==> src/rtl/cpu_run_control_pkg.sv <==
// Shared definitions for the CPU run/halt/step controller.
package cpu_run_control_pkg;

  typedef enum logic [1:0] {
    HALT  = 2'd0,
    RUN   = 2'd1,
    STEP  = 2'd2,
    DRAIN = 2'd3
  } run_state_t;

  // Micro-step counter value that marks an instruction boundary.
  localparam logic [1:0] STEP_BOUNDARY = 2'd0;

endpackage

==> src/rtl/cpu_run_control_button_debounce.sv <==
// Two-flop synchronizer, stability counter and rising-edge press pulse
// for one raw front-panel button.
module button_debounce #(
  parameter int DEBOUNCE_CYCLES = 50000
) (
  input  logic clock_input,
  input  logic reset_n,
  input  logic button,
  output logic press
);

  localparam int CNT_W = (DEBOUNCE_CYCLES > 1) ? $clog2(DEBOUNCE_CYCLES) : 1;
  localparam logic [CNT_W-1:0] LAST_COUNT = CNT_W'(DEBOUNCE_CYCLES - 1);

  logic [1:0]       sync;
  logic             level;
  logic [CNT_W-1:0] count;

  // Bring the asynchronous button into the clock domain.
  always_ff @(posedge clock_input or negedge reset_n) begin
    if (!reset_n) begin
      sync <= 2'b00;
    end else begin
      sync <= {sync[0], button};
    end
  end

  // Accept a new level only after enough consecutive differing samples;
  // the counter restarts on any agreeing sample so it can never overflow.
  always_ff @(posedge clock_input or negedge reset_n) begin
    if (!reset_n) begin
      count <= '0;
      level <= 1'b0;
      press <= 1'b0;
    end else begin
      press <= 1'b0;
      if (sync[1] == level) begin
        count <= '0;
      end else if (count == LAST_COUNT) begin
        count <= '0;
        level <= sync[1];
        press <= sync[1];
      end else begin
        count <= count + CNT_W'(1);
      end
    end
  end

endmodule

==> src/rtl/cpu_run_control.sv <==
// Run/halt/single-step controller: divides the clock into ticks and
// issues one-clock cpu_enable pulses according to the front-panel state.
module cpu_run_control
  import cpu_run_control_pkg::*;
#(
  parameter int DIV_WIDTH       = 18,
  parameter int DEBOUNCE_CYCLES = 50000,
  parameter int START_RUNNING   = 0
) (
  input  logic        clock_input,
  input  logic        reset_n,
  input  logic        run_button,
  input  logic        step_button,
  input  logic [1:0]  step,
  input  logic [15:0] pc,
  input  logic [15:0] break_addr,
  input  logic        break_enable,
  output logic        cpu_enable,
  output logic        halted,
  output logic        break_hit,
  output logic [1:0]  state
);

  localparam run_state_t RESET_STATE = (START_RUNNING != 0) ? RUN : HALT;

  run_state_t           state_q;
  logic [DIV_WIDTH-1:0] prescaler;
  logic                 tick;
  logic                 run_press;
  logic                 step_press;
  logic                 first_tick;
  logic                 break_match;

  button_debounce #(.DEBOUNCE_CYCLES(DEBOUNCE_CYCLES)) u_run_debounce (
    .clock_input (clock_input),
    .reset_n     (reset_n),
    .button      (run_button),
    .press       (run_press)
  );

  button_debounce #(.DEBOUNCE_CYCLES(DEBOUNCE_CYCLES)) u_step_debounce (
    .clock_input (clock_input),
    .reset_n     (reset_n),
    .button      (step_button),
    .press       (step_press)
  );

  assign tick        = &prescaler;
  assign break_match = break_enable && (step == STEP_BOUNDARY) && (pc == break_addr);
  assign halted      = (state_q == HALT);
  assign state       = state_q;

  // Free-running prescaler; wraps naturally after the all-ones tick cycle.
  always_ff @(posedge clock_input or negedge reset_n) begin
    if (!reset_n) begin
      prescaler <= '0;
    end else begin
      prescaler <= prescaler + DIV_WIDTH'(1);
    end
  end

  // Run-control FSM; first_tick marks the first tick after a state entry,
  // which skips the breakpoint in RUN and forces a pulse in STEP/DRAIN.
  always_ff @(posedge clock_input or negedge reset_n) begin
    if (!reset_n) begin
      state_q    <= RESET_STATE;
      cpu_enable <= 1'b0;
      break_hit  <= 1'b0;
      first_tick <= 1'b1;
    end else begin
      cpu_enable <= 1'b0;
      case (state_q)
        HALT: begin
          if (run_press) begin
            state_q    <= RUN;
            break_hit  <= 1'b0;
            first_tick <= 1'b1;
          end else if (step_press) begin
            state_q    <= STEP;
            break_hit  <= 1'b0;
            first_tick <= 1'b1;
          end
        end
        RUN: begin
          if (tick) begin
            first_tick <= 1'b0;
            if (!first_tick && break_match) begin
              state_q   <= HALT;
              break_hit <= 1'b1;
            end else begin
              cpu_enable <= 1'b1;
              if (run_press) begin
                state_q    <= DRAIN;
                first_tick <= 1'b1;
              end
            end
          end else if (run_press) begin
            state_q    <= DRAIN;
            first_tick <= 1'b1;
          end
        end
        STEP, DRAIN: begin
          if (tick) begin
            if (first_tick) begin
              cpu_enable <= 1'b1;
              first_tick <= 1'b0;
            end else if (step != STEP_BOUNDARY) begin
              cpu_enable <= 1'b1;
            end else begin
              state_q <= HALT;
            end
          end
        end
        default: state_q <= HALT;
      endcase
    end
  end

endmodule

==> config.mk <==
export PLATFORM = asap7
export DESIGN_NAME = cpu_run_control
export DESIGN_NICKNAME = d
export VERILOG_FILES = /design/src/rtl/cpu_run_control_pkg.sv /design/src/rtl/cpu_run_control_button_debounce.sv /design/src/rtl/cpu_run_control.sv
export SDC_FILE = /design/constraint.sdc
export NUM_CORES = 1
export LEC_CHECK = 0
export ABC_AREA = 1
export BUFFER_PORTS_ARGS = -buffer_cell BUFx2_ASAP7_75t_R
export CORE_ASPECT_RATIO = 1.75
export CORE_UTILIZATION = 61
export CORNER = TC
export CTS_BUF_LIST = BUFx2_ASAP7_75t_R BUFx4_ASAP7_75t_R BUFx8_ASAP7_75t_R
export CTS_CLUSTER_DIAMETER = 40
export DETAILED_ROUTE_END_ITERATION = 8
export MAX_ROUTING_LAYER = M5
export PLACE_DENSITY = 0.95
export SLEW_MARGIN = 10
export SYNTH_ARGS = -nofsm -noshare
export SYNTH_HDL_FRONTEND = slang
export SYNTH_SLANG_ARGS = --single-unit
==> constraint.sdc <==
# times in ps, capacitances in fF
create_clock -name clock_input -period 280 [get_ports clock_input]
set_clock_uncertainty 5 [all_clocks]
set_input_delay 28 -clock clock_input [delete_from_list [all_inputs] [get_ports clock_input]]
set_output_delay 28 -clock clock_input [all_outputs]
set_load 2 [all_outputs]
==> results.toml, run 1 <==
[yosys]
avgSynthCellArea_um2 = 0.1460
synth_area_um2 = 54.15
netlist_instances = 371
ys.flop_type = "DFFASRHQNx1"
yosys-top-cells-count = "63 x DFFASRHQNx1, 56 x INVx1, 47 x NOR2x1"
synth_area_leaders = "DFFASRHQNx1 44%, NOR2x1 7.6%, NAND2x1 5.8%, XOR2x2 5.3%, INVx1 4.5%"
yosysMostFrequentCell = "DFFASRHQNx1"
synth_top_cell_by_area = "DFFASRHQNx1"
synth_seq_area_share = 0.4410
yosysWarnings = 1
synth_top_area_share = 0.4410
async_reset_ff_frac = 1.000
synth_seq_cells = 63
yosysUniqueCellTypes = 27

[grt]
groute.usage.overall = 0.1154
grt_pass1_vias = 3625
grt_pass1_wl_um = 1531
grt_overflow = 0
grt_max_degree = 22

[timing]
final-hold-violation-count = 0
drv_slew = 0
worstMarginPinSlew_ps = 95.39
hold_ws_ps = 9.659
rsz0062_at_grt = "false"
setup_tns_ps = 0
fmax_mhz = 3677
final-setup-viol-count = 0
max-slew-margin-rel = 0.7019
layout_min_cycle_time_ps = 271.9
post-route-period-util = 0.9712

[setup_path]
crit_type = "register to register"
crit_start = "u_run_debounce.count[1]$_DFF_PN0_"
r2r_setup_slack_ps = 8
crit_path_start_kind = "register"
crit_path_end = "u_run_debounce.count[13]$_DFF_PN0_"
r2r_start = "u_run_debounce.count[1]$_DFF_PN0_"
critPathArrivalTime_ps = 312
endpoint_kind = "register"
cp_data_required_time_ps = 320
r2r-end = "u_run_debounce.count[13]$_DFF_PN0_"
r2r_cells = 8
crit_fanout = 5

[power_and_ir_drop]
vdd.ir_drop.worst_uv = 2110
power_leakage_nw = 47.01
netSwitchingPower_mw = 0.1496
finalPower_mw = 0.4113
cellInternalPower_mw = 0.2617
pwr-share-comb = 0.151
swShare = 0.3637
pwr-share-seq = 0.398
cellPowerDensity_nw_per_um2 = 6113
pwr-share-clk = 0.450

[detailed_routing]
wirelength_um = 935
wl_m2_um = 259
drt.antenna.violating_nets = 0
route.m4.wl_um = 61
drt_iter0_markers = 49
drc_errors = 0
dr.pass1.iters = 3
vias_per_cell = 5.823
vias = 3581
wl_m3_um = 562
wl_per_cell_um = 1.520

[place]
io_buffers = 43
dp_hpwl_um = 719.7
place.gp.congestion = 0.6637

[clock_network]
clock_latency_ps = 64
htreeDepth = 3
numCtsBuffers = 9
cts_tree = "done"
cts_root_buf = "BUFx4"
cts_sinks = 63
clock_path_buffers = 2
path_clk_slew_ps = 24

[cells_and_area]
areaGrowthSynthToFinish_pct = 24.26
drive_gt1_frac = 0.3219
register_area_um2 = 23.88
antenna-diode-count = 0
multiInputGateArea_um2 = 27.67
fillers = 368
nNetsFinal = 559
final_util = 0.7829

[floorplanning]
die-area_um2 = 131.9
core.rowCount = 45
start_util = 0.6300
core_area_um2 = 85.95
die_y_um = 14.46
die-width_um = 9.122
io_pins = 44

[status]
status = "completed"

[min_path]
min_path_type = "input port to register"

[flow_run]
cap_violations = 0
==> worst min-delay path by stage <==
| stage | startpoint | endpoint | cells after the start |
|---|---|---|---|
| floorplan | reset_n | first_tick$_DFFE_PN1P_ | 0 |
| global placement | run_button | u_run_debounce.sync[0]$_DFF_PN0_ | 1 |
| detailed placement | step_button | u_step_debounce.sync[0]$_DFF_PN0_ | 1 |
| CTS | run_button | u_run_debounce.sync[0]$_DFF_PN0_ | 4 |
| global route | run_button | u_run_debounce.sync[0]$_DFF_PN0_ | 4 |
| finish | run_button | u_run_debounce.sync[0]$_DFF_PN0_ | 4 |
==> power groups by stage <==
stage / registers [mW] / clock network (mW) / logic (mW)
finish: 0.164 / 0.185 / 0.0623
global route: 0.164 / 0.194 / 0.0655
CTS: 0.164 / 0.186 / 0.0608
detailed placement: 0.169 / 0 / 0.0579
global placement: 0.169 / 0 / 0.0571
floorplan: 0.169 / 0 / 0.0380
==> cell usage in the layout (no fill, tap or decap), drive strengths merged <==
cell type  count
TIEHI         63
INV           66
AO21          13
NOR3           5
NAND3         10
AND2           5
DFFASRHQN     63
AND5           1
OA21          11
AOI21         17
NAND2         43
XNOR2         15
XOR2          18
OR4            6
OAI21          9
NOR2          57
OR3            3
CKINVDC        1
AND3          27
BUF           85
AND4           7
==> layout make-up <==
type | instances | share of cell area
Timing Repair Buffer | 76 | 0.08711
Tie cell | 63 | 0.04095
Multi-Input combinational cell | 247 | 0.4113
Inverter | 60 | 0.03987
Clock buffer | 9 | 0.01365
Tap cell | 90 | 0.03900
Clock inverter | 7 | 0.01322
Sequential cell | 63 | 0.3549
==> registers in the layout (all words and copies together), names as in the netlist, 2 cells and up <==
register               flops
u_step_debounce.sync       2
u_step_debounce.count     16
u_run_debounce.count      16
u_run_debounce.sync        2
state                      2
prescaler                 18
==> layer usage <==
| layer | GRT usage | part of all wire | vias up |
|---|---|---|---|
| M1 | - | - | 1412 |
| M2 | 0.1462 | 0.28 | 1929 |
| M3 | 0.2163 | 0.60 | 188 |
| M4 | 0.01967 | 0.065 | 52 |
| M5 | 0.04394 | 0.055 | 0 |
| M6 | - | 0 | 0 |
| M7 | - | 0 | - |
==> logic make-up (layout without fill, tap and decap cells) <==
logic type                after synthesis  in the layout  synth area share
buffers and inverters                  60            152           0.04954
DFF                                    63             63            0.4410
xor gates and xnor gates               33             33           0.09774
other                                   1             63         0.0008078
AOI/OAI and AO/OA                      50             50           0.09828
and+or+nand+nor                       164            164            0.3126
==> critical path, stage by stage (launching register included) <==
cell         delay [ps]
DFFASRHQNx1          75
NOR2x2               23
AND3x1               24
AND3x4               31
NAND2x2              16
NOR2x1               18
NAND2x1              30
NAND2x1              16
AOI21x1              14
==> timing repair <==
action | in CTS | in global routing
endpoints found under the setup margin | 0 | 6
resized for setup | 0 | 1
setup buffers | 0 | 10
endpoints found under the hold margin | 24 | 0
hold buffers | 11 | 0
==> through the flow <==
| stage | setup slack (ps) | std cells | instance area [um2] |
|---|---|---|---|
| 4_1_cts | 1.809 | 605 | 66.28 |
| 3_3_place_gp | 12.17 | 578 | 63.67 |
| 6_report | 8.057 | 615 | 67.29 |
| 5_1_grt | 0.4532 | 615 | 67.29 |
| 3_5_place_dp | 7.149 | 578 | 63.67 |
| 2_1_floorplan | 12.84 | 433 | 56.86 |
Note: power is estimated with default switching activity, not from simulation.
==> run 2, diff against run 1 <==
==> constraint.sdc (replaced) <==
# times in ps, capacitances in fF
create_clock -name clock_input -period 260 [get_ports clock_input]
set_clock_uncertainty 5 [all_clocks]
set_input_delay 26 -clock clock_input [delete_from_list [all_inputs] [get_ports clock_input]]
set_output_delay 26 -clock clock_input [all_outputs]
set_load 2 [all_outputs]
==> run 2 against run 1 <==
Effect of this change: the run now ends with setup timing unresolved; via count up 7.8%; cell count increased by 4.4%; final area is 3.8% higher; maximum frequency grew 3.3%; register-to-register slack got worse by 11 ps; sequential power rose by 7%; setup slack lost 11 ps; largest power group unchanged.
==> results.toml, run 2 (synthesis gave the netlist of run 1 again) <==
[timing]
final-setup-viol-count = 3
fmax_mhz = 3798
worst_slack_ps = -3.265
max-slew-margin-rel = 0.6575
final-hold-violation-count = 0
post-route-period-util = 1.013
worstMarginPinSlew_ps = 109.6
layout_min_cycle_time_ps = 263.3
drv_slew = 0
hold_ws_ps = 8.753
rsz0062_at_grt = "true"

[setup_path]
crit_path_start_kind = "register"
critPathArrivalTime_ps = 302
cp_data_required_time_ps = 299
crit_type = "register to register"
endpoint_kind = "register"
crit_fanout = 5

[min_path]
min_path_type = "input port to register"

[power_and_ir_drop]
cellPowerDensity_nw_per_um2 = 6151
finalPower_mw = 0.4295
power_leakage_nw = 52.08
vdd.ir_drop.worst_uv = 2019

[clock_network]
cts_root_buf = "BUFx4"
clock_path_buffers = 2
cts_sinks = 63
cts_tree = "done"
path_clk_slew_ps = 22
numCtsBuffers = 9
clock_latency_ps = 64
htreeDepth = 3

[cells_and_area]
final_cell_mix = "63 x DFFASRHQNx1, 63 x TIEHIx1, 55 x INVx1, 55 x BUFx2, 47 x BUFx3"
largest_reg_flops = 18
reg_top3 = "prescaler: 18 flops, u_run_debounce.count: 16 flops, u_step_debounce.count: 16 flops"
top_register = "prescaler"
nNetsFinal = 586
drive_gt1_frac = 0.3678
fillers = 315
areaGrowthSynthToFinish_pct = 28.94
antenna-diode-count = 0
register_area_um2 = 23.88
final_util = 0.8124
multiInputGateArea_um2 = 28.10

[detailed_routing]
vias_per_cell = 6.016
drt.antenna.violating_nets = 0
wl_per_cell_um = 1.650
drt_iter0_markers = 66
dr.pass1.iters = 4
wirelength_um = 1059
drc_errors = 0
vias = 3862

[grt]
grt_overflow = 0
groute.usage.overall = 0.1270
grt_pass1_vias = 3749
grt_max_degree = 28
grt_pass1_wl_um = 1665

[place]
place.gp.congestion = 0.6349
io_buffers = 43
dp_hpwl_um = 792.7

[floorplanning]
die-width_um = 9.122
die-area_um2 = 131.9
die_y_um = 14.46
core.rowCount = 45
io_pins = 44
core_area_um2 = 85.95
start_util = 0.6300

[status]
violations = "setup timing"
status = "finished, violations left"

[flow_run]
cap_violations = 0
==> run 2: changes by cell type in the layout (fill, tap and decap cells not counted), sizes merged <==
cell,delta
BUF,+28
CKINVDC,-1
==> run 2: metrics by stage <==
stage | TNS (ps) | worst slack, ps | instances | instance area (um2)
3_5_place_dp | -7.432 | -6.001 | 602 | 65.95
4_1_cts | -3.617 | -1.829 | 631 | 68.54
3_3_place_gp | 0 | 1.204 | 602 | 65.95
5_1_grt | -80.85 | -10.49 | 642 | 69.82
2_1_floorplan | -15.78 | -7.157 | 433 | 56.92
6_report | -8.893 | -3.265 | 642 | 69.82
==> run 2: per-layer routing <==
metal,global-route usage,vias up,wire [um]
M7,-,-,0
M4,0.02119,36,85
M3,0.2390,269,636
M5,0.03390,0,32
M2,0.1730,2092,304
M1,-,1465,-
M6,-,0,0
==> run 2: worst paths after layout <==
| kind | to | slack (ps) | startpoint | cells after the start |
|---|---|---|---|---|
| max reg2reg | u_step_debounce.count[12]$_DFF_PN0_ | -3 | u_step_debounce.count[1]$_DFF_PN0_ | 8 |
| max | u_step_debounce.count[12]$_DFF_PN0_ | -3 | u_step_debounce.count[1]$_DFF_PN0_ | 8 |
| max in group asynchronous | u_run_debounce.sync[1]$_DFF_PN0_ | 174 | reset_n | 5 |
| min in group asynchronous | first_tick$_DFFE_PN1P_ | 22 | reset_n | 5 |
| min | u_run_debounce.sync[0]$_DFF_PN0_ | 9 | run_button | 4 |
| min reg2reg | u_run_debounce.sync[1]$_DFF_PN0_ | 44 | u_run_debounce.sync[0]$_DFF_PN0_ | 1 |
==> run 2: worst max-delay path: stages, from the launching register on <==
cell         delay [ps]
DFFASRHQNx1          69
NOR2x2               21
NAND2x2              18
OR3x2                29
NOR2x2               16
NAND2x2              21
NOR2x2               22
AO21x2               32
NOR2x2               10
==> run 2: area by class of cell <==
cell class                      count  area share
Multi-Input combinational cell    247      0.4024
Sequential cell                    63      0.3420
Timing Repair Buffer              103      0.1194
Tie cell                           63     0.03947
Inverter                           60     0.03863
Tap cell                           90     0.03759
Clock buffer                       10     0.01420
Clock inverter                      6    0.006264
==> run 2: timing repair <==
item                       in CTS  in global routing
hold buffers                   11                  0
setup buffers                   2                 11
hold endpoints to repair       26                  0
resized for setup               2                  5
pin swaps                       3                 16
setup endpoints to repair       7                 23
==> run 2: power by group <==
group | switching [mW] | total [mW] | internal (mW)
Sequential | 0.00261 | 0.176 | 0.174
Clock | 0.107 | 0.181 | 0.0743
Combinational | 0.0383 | 0.0716 | 0.0333
==> run 3, diff against run 2 <==
--- a/config.mk
+++ b/config.mk
@@ -5,16 +5,16 @@
 export SDC_FILE = /design/constraint.sdc
 export NUM_CORES = 1
 export LEC_CHECK = 0
-export ABC_AREA = 1
+export ABC_AREA = 0
 export BUFFER_PORTS_ARGS = -buffer_cell BUFx2_ASAP7_75t_R
 export CORE_ASPECT_RATIO = 1.75
-export CORE_UTILIZATION = 61
+export CORE_UTILIZATION = 35
 export CORNER = TC
 export CTS_BUF_LIST = BUFx2_ASAP7_75t_R BUFx4_ASAP7_75t_R BUFx8_ASAP7_75t_R
 export CTS_CLUSTER_DIAMETER = 40
 export DETAILED_ROUTE_END_ITERATION = 8
 export MAX_ROUTING_LAYER = M5
-export PLACE_DENSITY = 0.95
+export PLACE_DENSITY = 0.65
 export SLEW_MARGIN = 10
 export SYNTH_ARGS = -nofsm -noshare
 export SYNTH_HDL_FRONTEND = slang
==> constraint.sdc (replaced) <==
# times in ps, capacitances in fF
create_clock -name clock_input -period 265 [get_ports clock_input]
set_clock_uncertainty 5 [all_clocks]
set_input_delay 26.5 -clock clock_input [delete_from_list [all_inputs] [get_ports clock_input]]
set_output_delay 26.5 -clock clock_input [all_outputs]
set_load 2 [all_outputs]
==> run 3 against run 2 <==
Effect of this change: the run still ends with setup timing unresolved; power fell by 7.0%; first-iteration DRC count rose by 4.5%; routed wire length fell by 20%; critical path type unchanged; critical endpoint is now u_run_debounce.count[14]$_DFF_PN0_; highest routed layer unchanged.
==> results.toml, run 3 <==
[setup_path]
crit_path_start_kind = "register"
crit_type = "register to register"
endpoint_kind = "register"
critical_path.max_stage_delay_ps = 62
r2r-end = "u_run_debounce.count[14]$_DFF_PN0_"
path_cells = "OR5x1 > OR5x1 > OR4x1 > XNOR2x2 > AND2x2"
r2r_setup_slack_ps = -30
crit_fanout = 4
critPathArrivalTime_ps = 334
r2r_cells = 5
path_buf_inv = 0
crit_top_cell = "OR5x1"
r2r_start = "u_run_debounce.count[4]$_DFF_PN0_"
cpMaxStageDelayCell = "DFFASRHQNx1"
critPathTopFamily = "simple AND/OR/NAND/NOR gates"
cp_data_required_time_ps = 304

[min_path]
min_path_type = "input port to register"
whs_path_depth = 4
hold_start = "step[1]"
holdPathEnd = "cpu_enable$_DFF_PN0_"

[detailed_routing]
drt.antenna.violating_nets = 0
wirelength_um = 846
dr.pass1.iters = 2
drc_errors = 0
vias = 3211
drt_iter0_markers = 69
vias_per_cell = 5.370
wl_per_cell_um = 1.415

[cells_and_area]
areaGrowthSynthToFinish_pct = 37.16
largest_reg_flops = 18
layout_commonest_cell = "BUFx3"
drive_gt1_frac = 0.4321
antenna-diode-count = 0
final_cell_mix = "69 x BUFx3, 63 x DFFASRHQNx1, 63 x TIEHIx1, 53 x BUFx2, 28 x AND3x1"
top_register = "prescaler"
nNetsFinal = 520
final_cell_area_um2 = 64.15
reg_top3 = "prescaler: 18 flops, u_run_debounce.count: 16 flops, u_step_debounce.count: 16 flops"
final_util = 0.4880
instances_no_fill = 598

[place]
placed_cell_area_um2 = 60.71
place.gp.congestion = 0.5549
dp.cells = 561
io_buffers = 43
dp_hpwl_um = 643.2
pre_cts_slack_ps = -30.57

[power_and_ir_drop]
finalPower_mw = 0.3994
netSwitchingPower_mw = 0.1329
vdd.ir_drop.worst_uv = 2170
power_leakage_nw = 51.95
pwr-share-seq = 0.422
cellPowerDensity_nw_per_um2 = 6226
swShare = 0.3328
cellInternalPower_mw = 0.2664
pwr-share-comb = 0.134
pwr-share-clk = 0.444

[clock_network]
htreeDepth = 3
path_clk_slew_ps = 22
cts_tree = "done"
numCtsBuffers = 9
clock_path_buffers = 2
cts_sinks = 63
clock_latency_ps = 63
cts_root_buf = "BUFx4"

[timing]
layout_min_cycle_time_ps = 295.1
worstMarginPinSlew_ps = 81.18
setup_tns_ps = -269.5
final-hold-violation-count = 0
hold_ws_ps = 7.564
drv_slew = 0
final-setup-viol-count = 20
rsz0062_at_grt = "true"
max-slew-margin-rel = 0.7463
fmax_mhz = 3389
worst_slack_ps = -30.11
post-route-period-util = 1.114

[status]
status = "finished, violations left"
violations = "setup timing"

[floorplanning]
die-width_um = 10.74
start_util = 0.3558
die-area_um2 = 185.7
core.rowCount = 56
io_pins = 44
die_y_um = 17.29
core_area_um2 = 131.5

[yosys]
synth_area_leaders = "DFFASRHQNx1 51%, XOR2x2 6.5%, AND3x1 5.2%, XNOR2x2 5.1%, NAND2x1 3.9%"
yosys-top-cells-count = "63 x DFFASRHQNx1, 28 x AND3x1, 27 x INVx1"
avgSynthCellArea_um2 = 0.1613
yosysWarnings = 1
yosysMostFrequentCell = "DFFASRHQNx1"
synth_top_area_share = 0.5106
yosysUniqueCellTypes = 27
ys.flop_type = "DFFASRHQNx1"
synth_top_cell_by_area = "DFFASRHQNx1"
synth_seq_cells = 63
synth_area_um2 = 46.77
synth_seq_area_share = 0.5106
netlist_instances = 290
async_reset_ff_frac = 1.000

[grt]
grt_pass1_wl_um = 1425
grt_max_degree = 48
groute.usage.overall = 0.07810
grt_overflow = 0
grt_pass1_vias = 3347

[flow_run]
cap_violations = 0
run 3: cell count changes after synthesis, moves of 5 or more:
| cell | change |
|---|---|
| NOR2x1 | -38 |
| INVx1 | -29 |
| OR3x1 | +17 |
| AOI21x1 | -15 |
| NAND2x1 | -15 |
| OR2x2 | +13 |
| NOR2x2 | -10 |
| AND2x2 | +9 |
| NAND3x1 | -9 |
| AND4x1 | +8 |
| AO21x1 | -8 |
| OA21x2 | -8 |
| NAND2x2 | -7 |
| OR5x1 | +5 |
run 3: cell type report:
class | count | area, um2
fill | 685 | 67.30
timing repair buffer | 122 | 9.973
clock buffer | 10 | 0.9914
sequential | 63 | 23.88
inverter | 27 | 1.181
clock inverter | 6 | 0.4374
tie | 63 | 2.756
tap | 112 | 3.266
multi-input combinational | 195 | 21.67
run 3: logic make-up after synthesis:
logic type | Yosys count | share of synthesized area
DFF | 63 | 0.5106
other | 1 | 0.0009352
and+or+nand+nor | 135 | 0.2656
AOI/OAI and AO/OA | 26 | 0.07450
xor gates and xnor gates | 34 | 0.1166
buffers and inverters | 31 | 0.03180
run 3: worst max path at each step:
stage / from / end / slack [ps] / cells past startpoint
global placement: prescaler[3]$_DFF_PN0_ / prescaler[12]$_DFF_PN0_ / -29 / 6
finish: u_run_debounce.count[4]$_DFF_PN0_ / u_run_debounce.count[14]$_DFF_PN0_ / -30 / 5
floorplan: prescaler[0]$_DFF_PN0_ / prescaler[17]$_DFF_PN0_ / -83 / 6
global route: u_run_debounce.count[4]$_DFF_PN0_ / u_run_debounce.count[14]$_DFF_PN0_ / -34 / 5
CTS: prescaler[1]$_DFF_PN0_ / prescaler[17]$_DFF_PN0_ / -32 / 5
detailed placement: prescaler[3]$_DFF_PN0_ / prescaler[12]$_DFF_PN0_ / -31 / 6
run 3: worst min-delay path: cells and delay by family:
kind / cells / cell delay, ps
compound gates: 2 / 37
simple gates: 1 / 10
buf+inv: 1 / 16
run 3: layer usage:
metal / global-route usage / wire [um] / share of wire / up-vias
M1: - / - / - / 1309
M4: 0.01873 / 49 / 0.058 / 34
M7: - / 0 / 0 / -
M3: 0.1359 / 479 / 0.57 / 103
M2: 0.1084 / 279 / 0.33 / 1765
M6: - / 0 / 0 / 0
M5: 0.02669 / 38 / 0.045 / 0
run 3: power by group through the flow:
stage	logic (mW)	registers, mW	clock network, mW
floorplan	0.0265	0.175	0
global placement	0.0499	0.174	0
detailed placement	0.0506	0.174	0
CTS	0.0530	0.169	0.182
global route	0.0565	0.169	0.192
finish	0.0533	0.169	0.177
run 3: what timing repair did:
action | CTS | global route
endpoints found under the hold margin | 18 | 0
hold buffers | 9 | 0
setup buffers | 10 | 2
setup endpoints to repair | 23 | 29
cloned | 0 | 0
resized for setup | 2 | 2
pin swaps | 19 | 6
